File: config.mk
export PLATFORM = ihp-sg13g2
export DESIGN_NAME = host_bus_if
export DESIGN_NICKNAME = d
export VERILOG_FILES = /design/src/rtl/host_bus_if.sv
export SDC_FILE = /design/constraint.sdc
export NUM_CORES = 1
export LEC_CHECK = 0
export BUFFER_PORTS_ARGS = -buffer_cell sg13g2_buf_1
export CAP_MARGIN = 10
export CORE_MARGIN = 17
export CORE_UTILIZATION = 50
export CTS_CLUSTER_DIAMETER = 80
export DETAILED_ROUTE_END_ITERATION = 6
export GPL_TIMING_DRIVEN = 0
export PLACE_DENSITY_LB_ADDON = 0.15
export RECOVER_POWER = 25
export SETUP_SLACK_MARGIN = 0.02
export SYNTH_ARGS = -nofsm -noshare
export SYNTH_HDL_FRONTEND = slang
export SYNTH_SLANG_ARGS = --single-unit
File: constraint.sdc
create_clock -name clk -period 1 [get_ports clk]
set_input_delay 0.1 -clock clk [delete_from_list [all_inputs] [get_ports clk]]
set_output_delay 0.1 -clock clk [all_outputs]
set_load 0.03 [all_outputs]
File: src/rtl/host_bus_if.sv
// host_bus_if
//
// Host-side front end for the VGA text controller's VRAM and bank register.
// The asynchronous host strobes are synchronized. A synced falling edge starts
// one access, which is decoded from the raw selects. VRAM accesses become a
// single-cycle request on the vram host port. Bank-register accesses are
// handled locally. Read data is captured into a register that the top level
// drives back onto the host bus.
//
// Parameters
//   SYNC_STAGES     synchronizer depth per strobe (2 or 3)
//
// Ports
//   clk             dot clock
//   rst             synchronous, active-high reset
//   hostBusAddr     host address, stable while a strobe is low
//   hostBusDataIn   host write data (input half of the bus tristate)
//   nHostRMEM       async active-low read strobe
//   nHostWMEM       async active-low write strobe
//   nHostVRAMEn     async active-low VRAM select
//   nHostBankRegEn  async active-low bank-register select
//   hostRdData      vram host-port read data, valid 1 clk after the request
//   hostAddr        vram host address {bank, latched hostBusAddr}
//   hostWrData      latched write data
//   hostSelect      one-clk vram access request
//   hostRd          access type, 1 = read, 0 = write
//   hostBusDataOut  read-data register
//   hostBusDataOe   tristate enable for hostBusDataOut
//   hostBusDir      transceiver direction, 0 = host read, 1 = host write
//   bank            current bank register value

module host_bus_if #(
  parameter int unsigned SYNC_STAGES = 2
) (
  input  logic        clk,
  input  logic        rst,
  input  logic [10:0] hostBusAddr,
  input  logic [7:0]  hostBusDataIn,
  input  logic        nHostRMEM,
  input  logic        nHostWMEM,
  input  logic        nHostVRAMEn,
  input  logic        nHostBankRegEn,
  input  logic [7:0]  hostRdData,
  output logic [12:0] hostAddr,
  output logic [7:0]  hostWrData,
  output logic        hostSelect,
  output logic        hostRd,
  output logic [7:0]  hostBusDataOut,
  output logic        hostBusDataOe,
  output logic        hostBusDir,
  output logic [1:0]  bank
);

  localparam logic [2:0] StIdle  = 3'd0;
  localparam logic [2:0] StWr    = 3'd1;
  localparam logic [2:0] StRd    = 3'd2;
  localparam logic [2:0] StRdCap = 3'd3;
  localparam logic [2:0] StHold  = 3'd4;

  // Strobe synchronizers and edge-detect history
  logic [SYNC_STAGES-1:0] rd_sync_q;
  logic [SYNC_STAGES-1:0] wr_sync_q;
  logic                   rd_hist_q;
  logic                   wr_hist_q;

  logic rd_synced;
  logic wr_synced;
  logic rd_start;
  logic wr_start;
  logic both_low;
  logic vram_sel;
  logic bank_sel;

  // Access state
  logic [2:0]  state_q, state_d;
  logic        is_vram_q, is_vram_d;
  logic [10:0] addr_q, addr_d;
  logic [7:0]  wdata_q, wdata_d;
  logic [1:0]  bank_q, bank_d;
  logic [7:0]  rdata_q, rdata_d;

  assign rd_synced = rd_sync_q[SYNC_STAGES-1];
  assign wr_synced = wr_sync_q[SYNC_STAGES-1];

  // History and sync flops all reset low, so a strobe held low through reset
  // looks already-asserted and cannot start an access until it rises.
  assign rd_start = rd_hist_q & ~rd_synced;
  assign wr_start = wr_hist_q & ~wr_synced;

  // Both strobes low at the start means the host is misbehaving; do nothing.
  assign both_low = ~rd_synced & ~wr_synced;

  // Exactly one select low decodes to a target; anything else is no access.
  assign vram_sel = ~nHostVRAMEn & nHostBankRegEn;
  assign bank_sel = nHostVRAMEn & ~nHostBankRegEn;

  always_comb begin
    state_d   = state_q;
    is_vram_d = is_vram_q;
    addr_d    = addr_q;
    wdata_d   = wdata_q;
    bank_d    = bank_q;
    rdata_d   = rdata_q;

    case (state_q)
      StIdle: begin
        if (rd_start || wr_start) begin
          addr_d    = hostBusAddr;
          wdata_d   = hostBusDataIn;
          is_vram_d = vram_sel;
          if (both_low || !(vram_sel || bank_sel)) begin
            state_d = StHold;
          end else if (wr_start) begin
            state_d = StWr;
            // Bank write lands on the same edge as the address latch so the
            // new value is visible as soon as WR is entered.
            if (bank_sel) begin
              bank_d = hostBusDataIn[1:0];
            end
          end else begin
            state_d = StRd;
          end
        end
      end

      StWr: begin
        state_d = StHold;
      end

      StRd: begin
        state_d = StRdCap;
      end

      StRdCap: begin
        rdata_d = is_vram_q ? hostRdData : {6'b0, bank_q};
        state_d = StHold;
      end

      StHold: begin
        // One access per strobe pulse: wait for both strobes to be released.
        if (rd_synced && wr_synced) begin
          state_d = StIdle;
        end
      end

      default: begin
        state_d = StIdle;
      end
    endcase
  end

  always_ff @(posedge clk) begin
    if (rst) begin
      rd_sync_q <= '0;
      wr_sync_q <= '0;
      rd_hist_q <= 1'b0;
      wr_hist_q <= 1'b0;
      state_q   <= StIdle;
      is_vram_q <= 1'b0;
      addr_q    <= '0;
      wdata_q   <= '0;
      bank_q    <= '0;
      rdata_q   <= '0;
    end else begin
      rd_sync_q <= {rd_sync_q[SYNC_STAGES-2:0], nHostRMEM};
      wr_sync_q <= {wr_sync_q[SYNC_STAGES-2:0], nHostWMEM};
      rd_hist_q <= rd_synced;
      wr_hist_q <= wr_synced;
      state_q   <= state_d;
      is_vram_q <= is_vram_d;
      addr_q    <= addr_d;
      wdata_q   <= wdata_d;
      bank_q    <= bank_d;
      rdata_q   <= rdata_d;
    end
  end

  // WR and RD each last exactly one clk, so the request is a single pulse.
  assign hostSelect     = ((state_q == StWr) || (state_q == StRd)) && is_vram_q;
  assign hostRd         = (state_q != StWr);
  assign hostAddr       = {bank_q, addr_q};
  assign hostWrData     = wdata_q;
  assign hostBusDataOut = rdata_q;
  assign bank           = bank_q;

  // Bus turnaround follows the raw pins so the transceiver flips without
  // waiting on the synchronizers.
  assign hostBusDataOe  = ~nHostRMEM & (nHostVRAMEn ^ nHostBankRegEn);
  assign hostBusDir     = ~hostBusDataOe;

endmodule

File: ihp-sg13g2_excerpts/config.mk
# Excerpt of ihp-sg13g2/config.mk
# The design's config.mk overrides what is set with ?=.
export DONT_USE_CELLS += \
sg13g2_lgcp_1 \
sg13g2_sighold \
sg13g2_slgcp_1 \
sg13g2_dfrbp_2
export MIN_ROUTING_LAYER    ?= Metal2
export MAX_ROUTING_LAYER    ?= Metal5
File: ihp-sg13g2_excerpts/tech.lef
# Excerpt of ihp-sg13g2/lef/sg13g2_tech.lef
LAYER Metal1
  TYPE ROUTING ;
  DIRECTION HORIZONTAL ;
  PITCH 0.42 ;
  WIDTH 0.16 ;
END Metal1
LAYER Metal2
  TYPE ROUTING ;
  DIRECTION VERTICAL ;
  PITCH 0.48 ;
  WIDTH 0.20 ;
END Metal2
LAYER Metal3
  TYPE ROUTING ;
  DIRECTION HORIZONTAL ;
  PITCH 0.42 ;
  WIDTH 0.20 ;
END Metal3
LAYER Metal4
  TYPE ROUTING ;
  DIRECTION VERTICAL ;
  PITCH 0.48 ;
  WIDTH 0.20 ;
END Metal4
LAYER Metal5
  TYPE ROUTING ;
  DIRECTION HORIZONTAL ;
  PITCH 0.42 ;
  WIDTH 0.20 ;
END Metal5
# Excerpt of ihp-sg13g2/lef/sg13g2_stdcell.lef
SITE CoreSite
  CLASS CORE ;
  SIZE 0.48 BY 3.78 ;
END CoreSite
File: ihp-sg13g2_excerpts/setRC.tcl
# Excerpt of ihp-sg13g2/setRC.tcl
# Resistance in kohm and capacitance in pF, per um of wire. Final timing uses extracted values instead.
set_layer_rc -layer Metal2 -resistance 2.53519E-03 -capacitance 1.69121E-04
set_layer_rc -layer Metal3 -resistance 1.54329E-03 -capacitance 1.82832E-04
set_layer_rc -layer Metal4 -resistance 6.31424E-04 -capacitance 1.66454E-04
set_layer_rc -layer Metal5 -resistance 6.84051E-04 -capacitance 8.57431E-05
set_wire_rc -signal -resistance 2.07259E-03 -capacitance 1.73072E-04
set_wire_rc -clock -resistance 2.48603E-03 -capacitance 1.44812E-04
File: ihp-sg13g2_excerpts/cells.lib
/* Excerpt of the cell library that the flow read, with its values unchanged. It holds, for a
   selection of cell families, the type with the most total area after synthesis of run 1. It also
   covers part of the worst setup path after synthesis of run 1. Some of that path's arcs have their
   delay table, in full. Everything else is left out. */
/* ihp-sg13g2/lib/sg13g2_stdcell_typ_1p20V_25C.lib */
library (sg13g2_stdcell_typ_1p20V_25C) {
  delay_model : table_lookup;
  capacitive_load_unit (1,pf);
  leakage_power_unit : "1pW";
  time_unit : "1ns";
  voltage_unit : "1V";
  nom_temperature : 25;
  nom_voltage : 1.2;
  operating_conditions (sg13g2_stdcell_typ_1p20V_25C) {
    process : 1;
    temperature : 25;
    voltage : 1.2;
  }
  lu_table_template (TIMING_DELAY_7x7ds1) {
    variable_1 : input_net_transition;
    variable_2 : total_output_net_capacitance;
  }
  cell (sg13g2_a21oi_1) {
    area : 9.072;
    cell_leakage_power : 114.477;
    pin (Y) {
      direction : "output";
      function : "!((A1*A2)+B1)";
    }
    pin (A1) {
      direction : "input";
      capacitance : 0.00301392;
      rise_capacitance : 0.00298592;
      fall_capacitance : 0.00304192;
    }
    pin (A2) {
      direction : "input";
      capacitance : 0.00304949;
      rise_capacitance : 0.00309582;
      fall_capacitance : 0.00300316;
    }
    pin (B1) {
      direction : "input";
      capacitance : 0.00287829;
      rise_capacitance : 0.0029488;
      fall_capacitance : 0.00280779;
    }
  }
  cell (sg13g2_buf_4) {
    area : 14.5152;
    pin (X) {
      direction : "output";
      function : "A";
      timing () {
        related_pin : "A";
        timing_sense : positive_unate;
        timing_type : combinational;
        cell_fall (TIMING_DELAY_7x7ds1) {
          index_1 ("0.0186, 0.0966, 0.174, 0.3294, 0.6408, 1.263, 2.5074");
          index_2 ("0.001, 0.0936, 0.156, 0.2592, 0.432, 0.72, 1.2");
          values ( \
            "0.0624446, 0.126646, 0.162059, 0.219971, 0.3164, 0.47678, 0.744084", \
            "0.0998451, 0.165055, 0.200625, 0.258456, 0.354944, 0.515315, 0.782426", \
            "0.124525, 0.191821, 0.227359, 0.285247, 0.381483, 0.541902, 0.809068", \
            "0.159644, 0.231784, 0.267445, 0.325087, 0.421314, 0.581694, 0.848629", \
            "0.206049, 0.287523, 0.324136, 0.381138, 0.476863, 0.636349, 0.903047", \
            "0.260422, 0.356317, 0.393672, 0.451581, 0.546171, 0.704788, 0.970741", \
            "0.316414, 0.433542, 0.476436, 0.536923, 0.632485, 0.792146, 1.05667" \
          );
        }
      }
    }
    pin (A) {
      direction : "input";
      capacitance : 0.00370215;
      rise_capacitance : 0.0038592;
      fall_capacitance : 0.00354511;
    }
  }
  cell (sg13g2_dfrbpq_1) {
    area : 48.9888;
    cell_leakage_power : 510.516;
    pin (Q) {
      direction : "output";
      function : "IQ";
    }
    pin (CLK) {
      direction : "input";
      capacitance : 0.00276968;
      rise_capacitance : 0.00296935;
      fall_capacitance : 0.00253673;
    }
    pin (D) {
      direction : "input";
      capacitance : 0.00141962;
      rise_capacitance : 0.00140953;
      fall_capacitance : 0.00142972;
    }
    pin (RESET_B) {
      direction : "input";
      capacitance : 0.00508666;
      rise_capacitance : 0.00509659;
      fall_capacitance : 0.00507838;
    }
    ff (IQ,IQN) {
      clear : "RESET_B'";
      clocked_on : "CLK";
      next_state : "D";
    }
  }
  cell (sg13g2_nand2_1) {
    area : 7.2576;
    cell_leakage_power : 81.2456;
    pin (Y) {
      direction : "output";
      function : "!(A*B)";
    }
    pin (A) {
      direction : "input";
      capacitance : 0.00288593;
      rise_capacitance : 0.00292764;
      fall_capacitance : 0.00284422;
    }
    pin (B) {
      direction : "input";
      capacitance : 0.00297812;
      rise_capacitance : 0.00309603;
      fall_capacitance : 0.0028602;
    }
  }
  cell (sg13g2_nor2b_1) {
    area : 9.072;
    cell_leakage_power : 130.258;
    pin (Y) {
      direction : "output";
      function : "!(A+!B_N)";
    }
    pin (A) {
      direction : "input";
      capacitance : 0.00292348;
      rise_capacitance : 0.00299738;
      fall_capacitance : 0.00284958;
    }
    pin (B_N) {
      direction : "input";
      capacitance : 0.00226593;
      rise_capacitance : 0.00229613;
      fall_capacitance : 0.00223574;
    }
  }
  cell (sg13g2_or3_1) {
    area : 12.7008;
    pin (X) {
      direction : "output";
      function : "(A+B+C)";
      timing () {
        related_pin : "A";
        timing_sense : positive_unate;
        timing_type : combinational;
        cell_fall (TIMING_DELAY_7x7ds1) {
          index_1 ("0.0186, 0.0966, 0.174, 0.3294, 0.6408, 1.263, 2.5074");
          index_2 ("0.001, 0.0234, 0.039, 0.0648, 0.108, 0.18, 0.3");
          values ( \
            "0.132965, 0.207909, 0.245782, 0.305111, 0.401713, 0.561634, 0.828192", \
            "0.159973, 0.235072, 0.273302, 0.332383, 0.429097, 0.589222, 0.855583", \
            "0.178827, 0.255109, 0.293378, 0.352727, 0.449475, 0.60967, 0.876495", \
            "0.206622, 0.286128, 0.324857, 0.384753, 0.481679, 0.642128, 0.908467", \
            "0.24427, 0.330144, 0.37013, 0.430836, 0.528326, 0.689079, 0.955634", \
            "0.289258, 0.387902, 0.430569, 0.492616, 0.591322, 0.751431, 1.01868", \
            "0.342983, 0.462711, 0.511699, 0.57969, 0.682165, 0.843963, 1.11106" \
          );
        }
      }
    }
    pin (A) {
      direction : "input";
      capacitance : 0.00259423;
      rise_capacitance : 0.00260481;
      fall_capacitance : 0.00258366;
    }
    pin (B) {
      direction : "input";
      capacitance : 0.00252763;
      rise_capacitance : 0.00256438;
      fall_capacitance : 0.00249088;
    }
    pin (C) {
      direction : "input";
      capacitance : 0.00240308;
      rise_capacitance : 0.00249939;
      fall_capacitance : 0.00230678;
    }
  }
}
* After elaboration in Yosys (flattened, before gate mapping)
Cells that the tools add are included. W data, S select, Z words.
Word-level totals: word-level logic and storage cells 49, bits in registers 39, bits of input ports 33, output and inout port bits 35
Cells by class: bitwise logic cells 14, mux-type cells 6, equality and inequality tests 7, reduce and logical (&&, ||, !) cells 12
Operator list (number):
- $pmux W3 S4 | 1
- $mux W3 | 3
- $mux W8 | 1
- $not A1 Y1 | 7
- $and A1 B1 Y1 | 6
- $eq A3 B2 Y1 const B | 2
- $reduce_and A5 Y1 | 1
- $logic_or A1 B1 Y1 | 4
- $ne A2 B2 Y1 const B | 2
- $reduce_and A2 Y1 | 2
- $eq A3 B1 Y1 const B | 1
- $eq A3 B3 Y1 const B | 1
- $logic_not A3 Y1 | 1
- $ne A3 B1 Y1 const B | 1
- $logic_and A1 B1 Y1 | 2
- $mux W2 | 1
- $reduce_or A2 Y1 | 1
- $logic_not A1 Y1 | 1
- $xor A1 B1 Y1 | 1

* Logic depth before layout (Yosys ltp)
Gate-level depths: netlist of run 1.
word-level depth 8, depth in mapped cells 6, mapped depth without buffers 4

* Worst setup path after synthesis of run 1
No wires, ideal clock.
kind register to register, from register state_q[0], to register is_vram_q, path slack 0.161 ns, clock period less this slack 0.839 ns, buffers on the path 2, stages on the path, launching flop included 7, setup time 0.126 ns, data required time 0.874 ns, data arrival time 0.713 ns, cells stage by stage dfrbpq_1 > buf_4 > or3_1 > a21oi_2 > buf_8 > nand3b_1 > a21oi_1
Between the ends: longest elaborated chain between the ends 2
Ends and longest elaborated chain:
- from (decl) | RTL line 75 | logic [2:0] state_q, state_d;
- from (signal assigned) | RTL line 158 | state_q <= StIdle;
- from (signal assigned) | RTL line 169 | state_q <= state_d;
- $logic_not A3 Y1 | RTL line 105 | case (state_q)
- $reduce_and A2 Y1 (no line)
- to (signal assigned) | RTL line 170 | is_vram_q <= is_vram_d;
- to (decl) | RTL line 76 | logic is_vram_q, is_vram_d;
Every way passes these cells. A chain may end at the register's enable or synchronous reset.

* Worst setup path in the final report of run 1
from register state_q[2], to register addr_q[10]
Between the ends: longest elaborated chain between the ends 2
Ends and longest elaborated chain:
- $logic_not A3 Y1 | RTL line 105
- $reduce_and A2 Y1 (no line)
- to (signal assigned) | RTL line 171 | addr_q <= addr_d;
- to (decl) | RTL line 77 | logic [10:0] addr_q, addr_d;
Every way passes these cells.

* Use of the excerpt's cells after synthesis of run 1
Instances and area:
- dfrbpq_1 | number 39, area of all instances 1910.6 sq um
- nand2_1 | number 49, area of all instances 355.6 sq um
- a21oi_1 | number 29, area of all instances 263.1 sq um
- nor2b_1 | number 11, area of all instances 99.8 sq um
- buf_4 | number 2, area of all instances 29.0 sq um
- or3_1 | number 1, area of all instances 12.7 sq um
- types not in the excerpt (22) | number 53, area of all instances 522.5 sq um
- all cells | number 184, area of all instances 3193.3 sq um

* Slew, load and delay along the worst setup path after synthesis of run 1
No wires, ideal clock.
Launch: kind register to register, clock arrival at the launching flip-flop 0.0000 ns
Arcs:
- dfrbpq_1 | arc CLK->Q, transitions rise->fall, input transition 0.0000 ns, output load 0.0036 pF, cell delay 0.1515 ns
- buf_4 | arc A->X, transitions fall->fall, input transition 0.0218 ns, output load 0.0291 pF, cell delay 0.0834 ns
- or3_1 | arc A->X, transitions fall->fall, input transition 0.0369 ns, output load 0.0055 pF, cell delay 0.1544 ns
- a21oi_2 | arc B1->Y, transitions fall->rise, input transition 0.0422 ns, output load 0.0126 pF, cell delay 0.0833 ns
- buf_8 | arc A->X, transitions rise->rise, input transition 0.0807 ns, output load 0.0309 pF, cell delay 0.0979 ns
- nand3b_1 | arc B->Y, transitions rise->fall, input transition 0.0315 ns, output load 0.0030 pF, cell delay 0.0726 ns
- a21oi_1 | arc A2->Y, transitions fall->rise, input transition 0.0539 ns, output load 0.0014 pF, cell delay 0.0702 ns
End of the path: data arrival time 0.7133 ns, data required time 0.8738 ns, path slack 0.1605 ns

==> results of run 1 <==
[cell families (layout without fill, tap and decap cells)]
family	Yosys count	count (layout)	synth area share (%)
buffers and inverters	15	115	4.38
muxes	2	2	1.14
DFF	39	39	59.8
other	1	39	0.227
xor gates and xnor gates	2	2	0.909
AOI/OAI and AO/OA	33	33	9.77
and+or+nand+nor	92	92	23.8
[how the worst min path moves through the flow]
stage	startpoint	endpoint	slack, ns	cells after the start
after detailed placement	wr_sync_q[0]	wr_sync_q[1]	0.25	1
after global routing	hostBusAddr[0]	addr_q[0]	0.03	3
after CTS	nHostWMEM	wr_sync_q[0]	0.02	2
final	rst	rd_hist_q	0.04	2
after global placement	wr_sync_q[0]	wr_sync_q[1]	0.25	1
after floorplan	nHostRMEM	rd_sync_q[0]	0.19	1
[layer usage]
metal	part of all wire, %	GRT usage (%)
Metal5	0	0
Metal4	0.78	0
Metal3	44	11.3
Metal2	55	17.9
[what timing repair did]
action,in CTS,in global routing
hold buffers,0,1
pin swaps,4,4
endpoints found under the hold margin,0,1
setup endpoints to repair,31,21
gates resized for setup,25,8
setup buffers,3,13
[power by group through the flow]
stage	clock network, mW	logic (mW)	registers (mW)
2_1_floorplan	0	0.0933	2.22
5_1_grt	0.757	0.250	2.17
3_5_place_dp	0	0.193	2.19
3_3_place_gp	0	0.182	2.19
6_report	0.680	0.227	2.17
4_1_cts	0.695	0.212	2.17
[final cells by class]
cell class	instances	area share (%)
Buffer	11	2.63
Clock buffer	9	2.95
Sequential cell	39	43.4
Multi-Input combinational cell	129	26.2
Tie cell	39	6.40
Timing Repair Buffer	92	18.1
Clock inverter	1	0.123
Inverter	2	0.246
[layout by cell type, fill, tap and decap left out, types with 2 or more instances in the layout]
| cell | instances |
|---|---|
| nor2_1 | 6 |
| buf_4 | 11 |
| nor2b_1 | 11 |
| buf_1 | 88 |
| mux2_1 | 2 |
| a21oi_1 | 28 |
| tiehi | 39 |
| nand2b_1 | 3 |
| xor2_1 | 2 |
| and2_1 | 2 |
| inv_1 | 3 |
| a21oi_2 | 2 |
| nand2_1 | 48 |
| nor4_1 | 3 |
| or2_1 | 2 |
| buf_2 | 5 |
| nand3_1 | 7 |
| buf_8 | 6 |
| dfrbpq_1 | 34 |
| nor3_1 | 2 |
| dfrbpq_2 | 5 |
[worst max-delay path, cell delays in order, from the launching register on]
cell      delay, ns
dfrbpq_2       0.20
or3_1          0.16
a21oi_2        0.11
buf_8          0.11
buf_16         0.07
buf_1          0.07
nand2_1        0.05
a21oi_1        0.06
[state kept, by name, indices dropped and copies added, names as in the netlist]
register,count
hostBusDataOut,8
wr_hist_q,1
rd_hist_q,1
rd_sync_q,2
addr_q,11
wr_sync_q,2
bank,2
hostWrData,8
is_vram_q,1
state_q,3
[per-stage QoR]
| stage | util [%] | std cells | TNS (ns) |
|---|---|---|---|
| final | 73.9 | 322 | 0 |
| after global routing | 73.9 | 322 | -0.0227 |
| after CTS | 71.7 | 310 | 0 |
| after detailed placement | 67.2 | 298 | -3.80 |
| after global placement | 65.9 | 288 | 0 |
| after floorplan | - | 222 | 0 |
==> results.txt, run 1 <==
Clock transition at path regs: 0.04 ns
Comb pwr share: 7.4%
Initial Util: 53.3%
Post-synthesis area per instance: 17.4 um^2
Largest net degree at the start of global routing: 9
Site Rows: 20
Metal2 Wirelength: 3700 um
Final instance area: 0.00442 mm^2
R2R Setup Slk: 0.05 ns
CP startpoint: state_q[2]
Net Sw Frac: 16.0%
Post-placement cell area: 0.00402 mm^2
IO Port Bufs: 66
Wire per inst: 20.7 um
Fin. max-slew vios: 0
Worst skew pair latency: 0.22 ns
Startpoint Class: register
Clk pwr share: 22.1%
Residual DRC: 0
Sequential power share: 70.5%
Primary FF master, synth: dfrbpq_1
Crit path to: addr_q[10]
Overflow after GRT: 0
Die Ht: 114 um
Setup violators final: 0
Unrepaired setup endpoints after global routing: yes
Minimum clock period: 0.951 ns
Worst r2r src: state_q[2]
Multi-input gate area: 0.00116 mm^2
Synth area leaders: dfrbpq_1 (60%), nand2_1 (11%), a21oi_1 (8.2%)
Detail Placement HPWL: 5150 um
Top fanout value on the critical path: 8
Syn. warnings: 1
Max-fanout violation count: 0
Die X: 114 um
Max VDD drop: 5530 uV
CP required: 1.10 ns
Reg-to-Reg End: addr_q[10]
Detailed-router iteration count before antenna repair: 4
Most frequent cell after synthesis: nand2_1
Crit end category: register
Peak Freq: 1.05 GHz
# Taps: 0
Post-synthesis sequential area ratio: 59.8%
Final net count: 356
Final worst slack: 0.0486 ns
Antenna Violating Nets Remaining: 0
CTS Sinks: 39
Leakage Power: 118 nW
Area added between synthesis and finish: 38.5%
First-pass GRT wire length: 9890 um
P_int: 2.58 mW
Fillers: 286
Worst Clk Skew: 0.00451 ns
Max cap viols: 0
I/O pin count: 68
Layout cell share with drive strength beyond 1: 10.6%
Initial DRC count: 84
Fin Hold WS: 0.0362 ns
Commonest cells post-synth: nand2_1 (49), dfrbpq_1 (39), a21oi_1 (29), nor2b_1 (11), buf_1 (8)
Final hold violations: 0
Worst-Margin Slew: 0.198 ns
ANT cells: 0
Post-Syn Instances: 184
CORE AREA: 0.00599 mm^2
Fin crit share: 95.1%
Vias per inst: 4.90
WL final: 6670 um
Root Buffer: buf_4
H-tree levels: 3
CTS buffer count: 9
DR vias: 1,579
Slew HR: 92.1%
FF+latch area: 0.00192 mm^2
Synth top area share: 59.8%
Clock buffer depth: 2
Mapped Area: 0.00319 mm^2
Vias in the first global route: 1,566
P per Cell Area: 695 mW/mm^2
NetSw: 0.492 mW
Wire length on Metal4: 52 um
Yosys top cell by area: dfrbpq_1
Distinct cells, synth: 28
CP Class: reg2reg
Run status: finished clean
FF+latch count, synth: 39
Initial antenna violation count: 0
Tot GR Track Use: 7.12%
Crit path DAT: 1.05 ns
Worst Hold Class: in2reg
Worst slack at placement: -0.244 ns
Worst R2R Path Depth: 7
Die ar.: 0.0130 mm^2
Total power: 3.08 mW
Gp weighted congestion: 0.539
CTS tree: built
Metal3 routed WL: 2920 um
(Power assumes the default switching activity.)
==> run 2, diff against run 1 <==
--- a/config.mk
+++ b/config.mk
@@ -7,5 +7,5 @@
 export LEC_CHECK = 0
 export BUFFER_PORTS_ARGS = -buffer_cell sg13g2_buf_1
-export CAP_MARGIN = 10
+export CAP_MARGIN = 20
 export CORE_MARGIN = 17
 export CORE_UTILIZATION = 50
==> constraint.sdc (replaced) <==
create_clock -name clk -period 1 [get_ports clk]
set_input_delay 0.2 -clock clk [delete_from_list [all_inputs] [get_ports clk]]
set_output_delay 0.2 -clock clk [all_outputs]
set_load 0.03 [all_outputs]
==> run 2 against run 1 <==
Global-route usage is 0.40 points higher. Sequential share of layout area hardly changed. Setup slack worse by 0.013 ns. Flip-flop and latch count stayed put. Maximum frequency is 1.4% lower. Register-to-register slack hardly changed. Count of clock-buffer cells in the layout stayed put. Clock skew is 0.0017 ns lower. Critical endpoint is now hostSelect.
==> results.txt, run 2 (synthesis gave the netlist of run 1 again) <==
Layout cell share with drive strength beyond 1: 11.8% (+1.2 points)
Max reg flops: 11 (unchanged)
Max-fanout violation count: 0 (unchanged)
Initial antenna violation count: 0 (unchanged)
Placed instance count: 298 (unchanged)
Post-placement cell area: 0.00402 mm^2 (about the same)
First-pass GRT wire length: 10,400 um (+5.0%)
Worst Clk Skew: 0.00284 ns (-0.00167 ns)
Final net count: 357 (+0.28%)
Crit end category: output port
Final hold violations: 0 (unchanged)
Slew HR: 93.2% (+1.1 points)
Setup violators final: 0 (unchanged)
CTS tree: built
Final std cells w/o fill: 323 (+0.31%)
Max cap viols: 0 (unchanged)
R2R Setup Slk: 0.04 ns (about the same)
CTS buffer count: 9 (unchanged)
Initial Util: 53.3% (unchanged)
Area added between synthesis and finish: 38.6% (about the same)
Clock transition at path regs: 0.04 ns (about the same)
Wire length on Metal4: 142 um (+170%)
Most frequent cells in the layout: buf_1 (90), nand2_1 (48), tiehi (39)
IO Port Bufs: 66 (unchanged)
Worst skew pair latency: 0.22 ns (about the same)
Vias per inst: 4.81 (-1.8%)
Antenna Violating Nets Remaining: 0 (unchanged)
ANT cells: 0 (unchanged)
I/O pin count: 68 (unchanged)
CP Class: reg2out
Metal3 routed WL: 2920 um (+0.17%)
Final instance area: 0.00443 mm^2 (about the same)
CORE AREA: 0.00599 mm^2 (unchanged)
Worst-Margin Slew: 0.170 ns (-0.0274 ns)
Fin crit share: 96.5% (+1.3 points)
Root Buffer: buf_4
Clock buffer depth: 2 (unchanged)
Most flop-heavy register: addr_q
Multi-input gate area: 0.00117 mm^2 (+0.78%)
Commonest non-fill, non-tap cell in the layout: buf_1
CTS Sinks: 39 (unchanged)
Overflow after GRT: 0 (unchanged)
Vias in the first global route: 1,579 (+0.83%)
Total power: 3.08 mW (about the same)
Worst R2R Path Depth: 6 (-1)
Die X: 114 um (unchanged)
Tot GR Track Use: 7.52% (+0.40 points)
Leakage Power: 122 nW (+2.8%)
Fin Hold WS: 0.120 ns (+0.0836 ns)
Largest net degree at the start of global routing: 9 (unchanged)
Site Rows: 20 (unchanged)
Peak Freq: 1.04 GHz (-1.4%)
Max VDD drop: 7610 uV (+38%)
Metal2 Wirelength: 3720 um (+0.49%)
DR vias: 1,555 (-1.5%)
P per Cell Area: 695 mW/mm^2 (about the same)
Worst Hold Class: in2reg
Die ar.: 0.0130 mm^2 (unchanged)
Top fanout value on the critical path: 6 (-2)
Gp weighted congestion: 0.534 (-1.0%)
Detailed-router iteration count before antenna repair: 4 (unchanged)
Wire per inst: 21.0 um (+1.4%)
Die Ht: 114 um (unchanged)
Residual DRC: 0 (unchanged)
Worst Hold Depth: 2 (unchanged)
Minimum clock period: 0.965 ns (+0.0133 ns)
Fillers: 281 (-1.7%)
WL final: 6790 um (+1.7%)
H-tree levels: 3 (unchanged)
Setup_tns: 0 ns (unchanged)
Initial DRC count: 84 (unchanged)
FF+latch area: 0.00192 mm^2 (about the same)
Startpoint Class: register
Detail Placement HPWL: 5320 um (+3.4%)
Run status: finished clean
Fin. max-slew vios: 0 (unchanged)
Unrepaired setup endpoints after global routing: yes
# Taps: 0 (unchanged)
Crit path DAT: 0.76 ns (-0.29 ns)
CP required: 0.80 ns (-0.30 ns)
-- run 2: critical path: stages, from the launching register on --
cell and delay [ns]:
dfrbpq_2 0.22, xor2_1 0.11, and3_1 0.13, buf_8 0.09
-- run 2: layout make-up --
type,instances,area share (%)
Inverter,2,0.246
Clock buffer,9,2.95
Multi-Input combinational cell,129,26.4
Clock inverter,1,0.123
Tie cell,39,6.39
Buffer,11,2.62
Timing Repair Buffer,93,17.9
Sequential cell,39,43.4
-- run 2: final timing paths --
kind             endpoint         start
max            hostSelect    state_q[1]
min          wr_sync_q[0]     nHostWMEM
max reg2reg     is_vram_q    state_q[2]
min reg2reg  wr_sync_q[1]  wr_sync_q[0]
-- run 2: power breakdown --
part | switching [mW] | internal, mW | total [mW]
Combinational | 0.133 | 0.0982 | 0.231
Clock | 0.341 | 0.332 | 0.673
Sequential | 0.0149 | 2.16 | 2.17
Total | 0.488 | 2.59 | 3.08
-- run 2: timing repair --
action / 4_1_cts / 5_1_grt
setup endpoints to repair: 34 / 26
gates resized for setup: 22 / 16
gates cloned: 0 / 0
hold buffers: 0 / 0
hold endpoints to repair: 0 / 0
pin swaps: 3 / 6
setup buffers: 5 / 13
-- run 2: layer usage --
metal / vias up / part of all wire, % / track usage [%]
Metal5: - / 0 / 0
Metal4: 0 / 2.1 / 0
Metal3: 14 / 43 / 11.2
Metal2: 656 / 55 / 20.0
Metal1: 885 / - / -
-- run 2: metrics by stage --
stage | worst slack (ns) | utilization, %
after global routing | -0.0135 | 73.9
after global placement | -0.0113 | 66.0
after floorplan | 0.0933 | -
final | 0.0353 | 73.9
after CTS | -0.0183 | 71.5
after detailed placement | -0.283 | 67.2
==> run 3, diff against run 2 <==
Settings changed: CTS_BUF_LIST set to sg13g2_buf_4 sg13g2_buf_8 sg13g2_buf_16, GPL_ROUTABILITY_DRIVEN set to 0, PLACE_DENSITY set to 0.9, PLACE_DENSITY_LB_ADDON 0.15 to unset.
==> run 3 against run 2 <==
The flow now finishes with violations (setup timing). Clock skew about the same. Maximum frequency decreased by 4.6%. Global-route usage increased by 0.065 points. Clock power decreased by 2%. Critical path depth increased by 1. Die area unchanged. Sequential share of layout area decreased by 0.60 points. Routed wire length increased by 3.8%. Hold slack improved by 0.0045 ns. Combinational power increased by 7%. Critical endpoint unchanged.
==> results.txt, run 3 (synthesis gave the netlist of run 1 again) <==
Site Rows: 20 (unchanged)
Crit end category: output port
CTS Hold Bufs: 0 (unchanged)
Detail Placement HPWL: 5470 um (+2.7%)
Worst r2r src: state_q[0]
CP peak stage delay: 0.20 ns (-0.02 ns)
Overflow after GRT: 0 (unchanged)
Metal2 Wirelength: 3820 um (+2.7%)
I/O pin count: 68 (unchanged)
Crit path DAT: 0.81 ns (+0.05 ns)
Top fanout value on the critical path: 6 (unchanged)
Largest net degree at the start of global routing: 9 (unchanged)
CP dominant cell by count: buf_8
Vias in the first global route: 1,629 (+3.2%)
Leakage Power: 121 nW (-0.42%)
Worst-Margin Slew: 0.195 ns (+0.0242 ns)
First-pass GRT wire length: 10,700 um (+3.3%)
Initial Util: 53.3% (unchanged)
WL final: 7040 um (+3.8%)
Die ar.: 0.0130 mm^2 (unchanged)
Tot GR Track Use: 7.58% (+0.065 points)
Fin. max-slew vios: 0 (unchanged)
Worst skew pair latency: 0.22 ns (about the same)
Final net count: 349 (-2.2%)
Minimum clock period: 1.01 ns (+0.0461 ns)
Max cap viols: 0 (unchanged)
Residual DRC: 0 (unchanged)
Final worst slack: -0.0108 ns (-0.0461 ns)
CP cell instances: buf_8, xor2_1, and3_1, buf_8
Detailed-router iteration count before antenna repair: 4 (unchanged)
Fin Hold WS: 0.124 ns (+0.00454 ns)
Initial DRC count: 87 (+3.6%)
DR vias: 1,576 (+1.4%)
CP Class: reg2out
Unrepaired setup endpoints after global routing: yes
Initial antenna violation count: 0 (unchanged)
Peak Freq: 0.989 GHz (-4.6%)
ANT cells: 0 (unchanged)
Area added between synthesis and finish: 40.2%
Worst path slowest cell: dfrbpq_2
Post-placement cell area: 0.00402 mm^2 (unchanged)
CP startpoint: state_q[0]
Run status: complete, but fails checks
Max-fanout violation count: 0 (unchanged)
Wire length on Metal4: 104 um (-27%)
Placed instance count: 298 (unchanged)
CTS tree: built
Startpoint Class: register
Worst Hold Class: in2reg
Commonest non-fill, non-tap cell in the layout: buf_1
# Taps: 0 (unchanged)
Wire per inst: 22.4 um (+6.4%)
Fin crit share: 101% (+4.6 points)
H-tree levels: 3 (unchanged)
Final std cells w/o fill: 315 (-2.5%)
CORE AREA: 0.00599 mm^2 (unchanged)
Most flop-heavy register: addr_q
Final instance area: 0.00448 mm^2 (+1.1%)
CTS buffer count: 9 (unchanged)
Root Buffer: buf_4
Vias per inst: 5.00 (+3.9%)
Layout cell share with drive strength beyond 1: 14.6% (+2.8 points)
Metal3 routed WL: 3120 um (+6.6%)
Setup violators final: 2 (+2)
Max VDD drop: 17,900 uV (+130%)
CTS Sinks: 39 (unchanged)
Max reg flops: 11 (unchanged)
Failing checks: setup timing
Die X: 114 um (unchanged)
Antenna Violating Nets Remaining: 0 (unchanged)
Clock transition at path regs: 0.04 ns (about the same)
Clock buffer depth: 2 (unchanged)
Hold Crit Start: nHostWMEM
Worst Clk Skew: 0.00326 ns (+0.000420 ns)
Most frequent cells in the layout: buf_1 (80), nand2_1 (43), tiehi (39)
IO Port Bufs: 66 (unchanged)
P per Cell Area: 688 mW/mm^2 (-1.0%)
CP required: 0.80 ns (about the same)
Final hold violations: 0 (unchanged)
Die Ht: 114 um (unchanged)
Slew HR: 92.2% (-0.97 points)
[run 3: layer usage]
metal   vias to the layer above  share of wire, %  global-route usage [%]
Metal1                      862                 -                       -
Metal2                      693                54                    19.4
Metal3                       21                44                    11.8
Metal4                        0               1.5                       0
Metal5                        -                 0                       0
[run 3: worst paths after layout]
path | cells past startpoint | to | slack (ns)
worst max-delay path | 4 | hostSelect | -0.01
worst min-delay path | 2 | wr_sync_q[0] | 0.12
worst max register to register | 7 | is_vram_q | -0.01
worst min register to register | 1 | wr_sync_q[1] | 0.26
[run 3: worst max-delay path, delay by kind of cell, from the launching register on]
| family | cells | cell delay [ns] |
|---|---|---|
| buffers and inverters | 2 | 0.17 |
| DFF | 1 | 0.20 |
| and+or+nand+nor | 1 | 0.14 |
| xor gates and xnor gates | 1 | 0.09 |
[run 3: what timing repair did]
action	in CTS	in global routing
setup buffers	3	7
pin swaps	4	9
endpoints found under the setup margin	26	23
gates resized for setup	25	28
[run 3: where the power goes]
group / total, mW / internal [mW] / switching [mW]
clock network: 0.659 / 0.332 / 0.327
registers: 2.17 / 2.16 / 0.0153
logic: 0.248 / 0.107 / 0.141
total: 3.08 / 2.60 / 0.483
[run 3: area by class of cell]
class                           count  area, um^2
Timing Repair Buffer               86         827
Fill cell                         270        1510
Buffer                             10        92.5
Tie cell                           39         283
Clock inverter                      1        5.44
Clock buffer                        9         131
Inverter                            2        10.9
Multi-Input combinational cell    129        1210
Sequential cell                    39        1920
[run 3: metrics by stage]
stage          setup TNS (ns)  total power [mW]  utilization, %  setup WS [ns]
2_1_floorplan               0              2.31               -         0.0933
3_3_place_gp          -0.0143              2.37            66.0        -0.0103
3_5_place_dp            -4.03              2.39            67.2         -0.239
4_1_cts               -0.0605              3.07            71.4        -0.0346
5_1_grt                -0.400              3.19            74.8        -0.0724
6_report              -0.0172              3.08            74.8        -0.0108
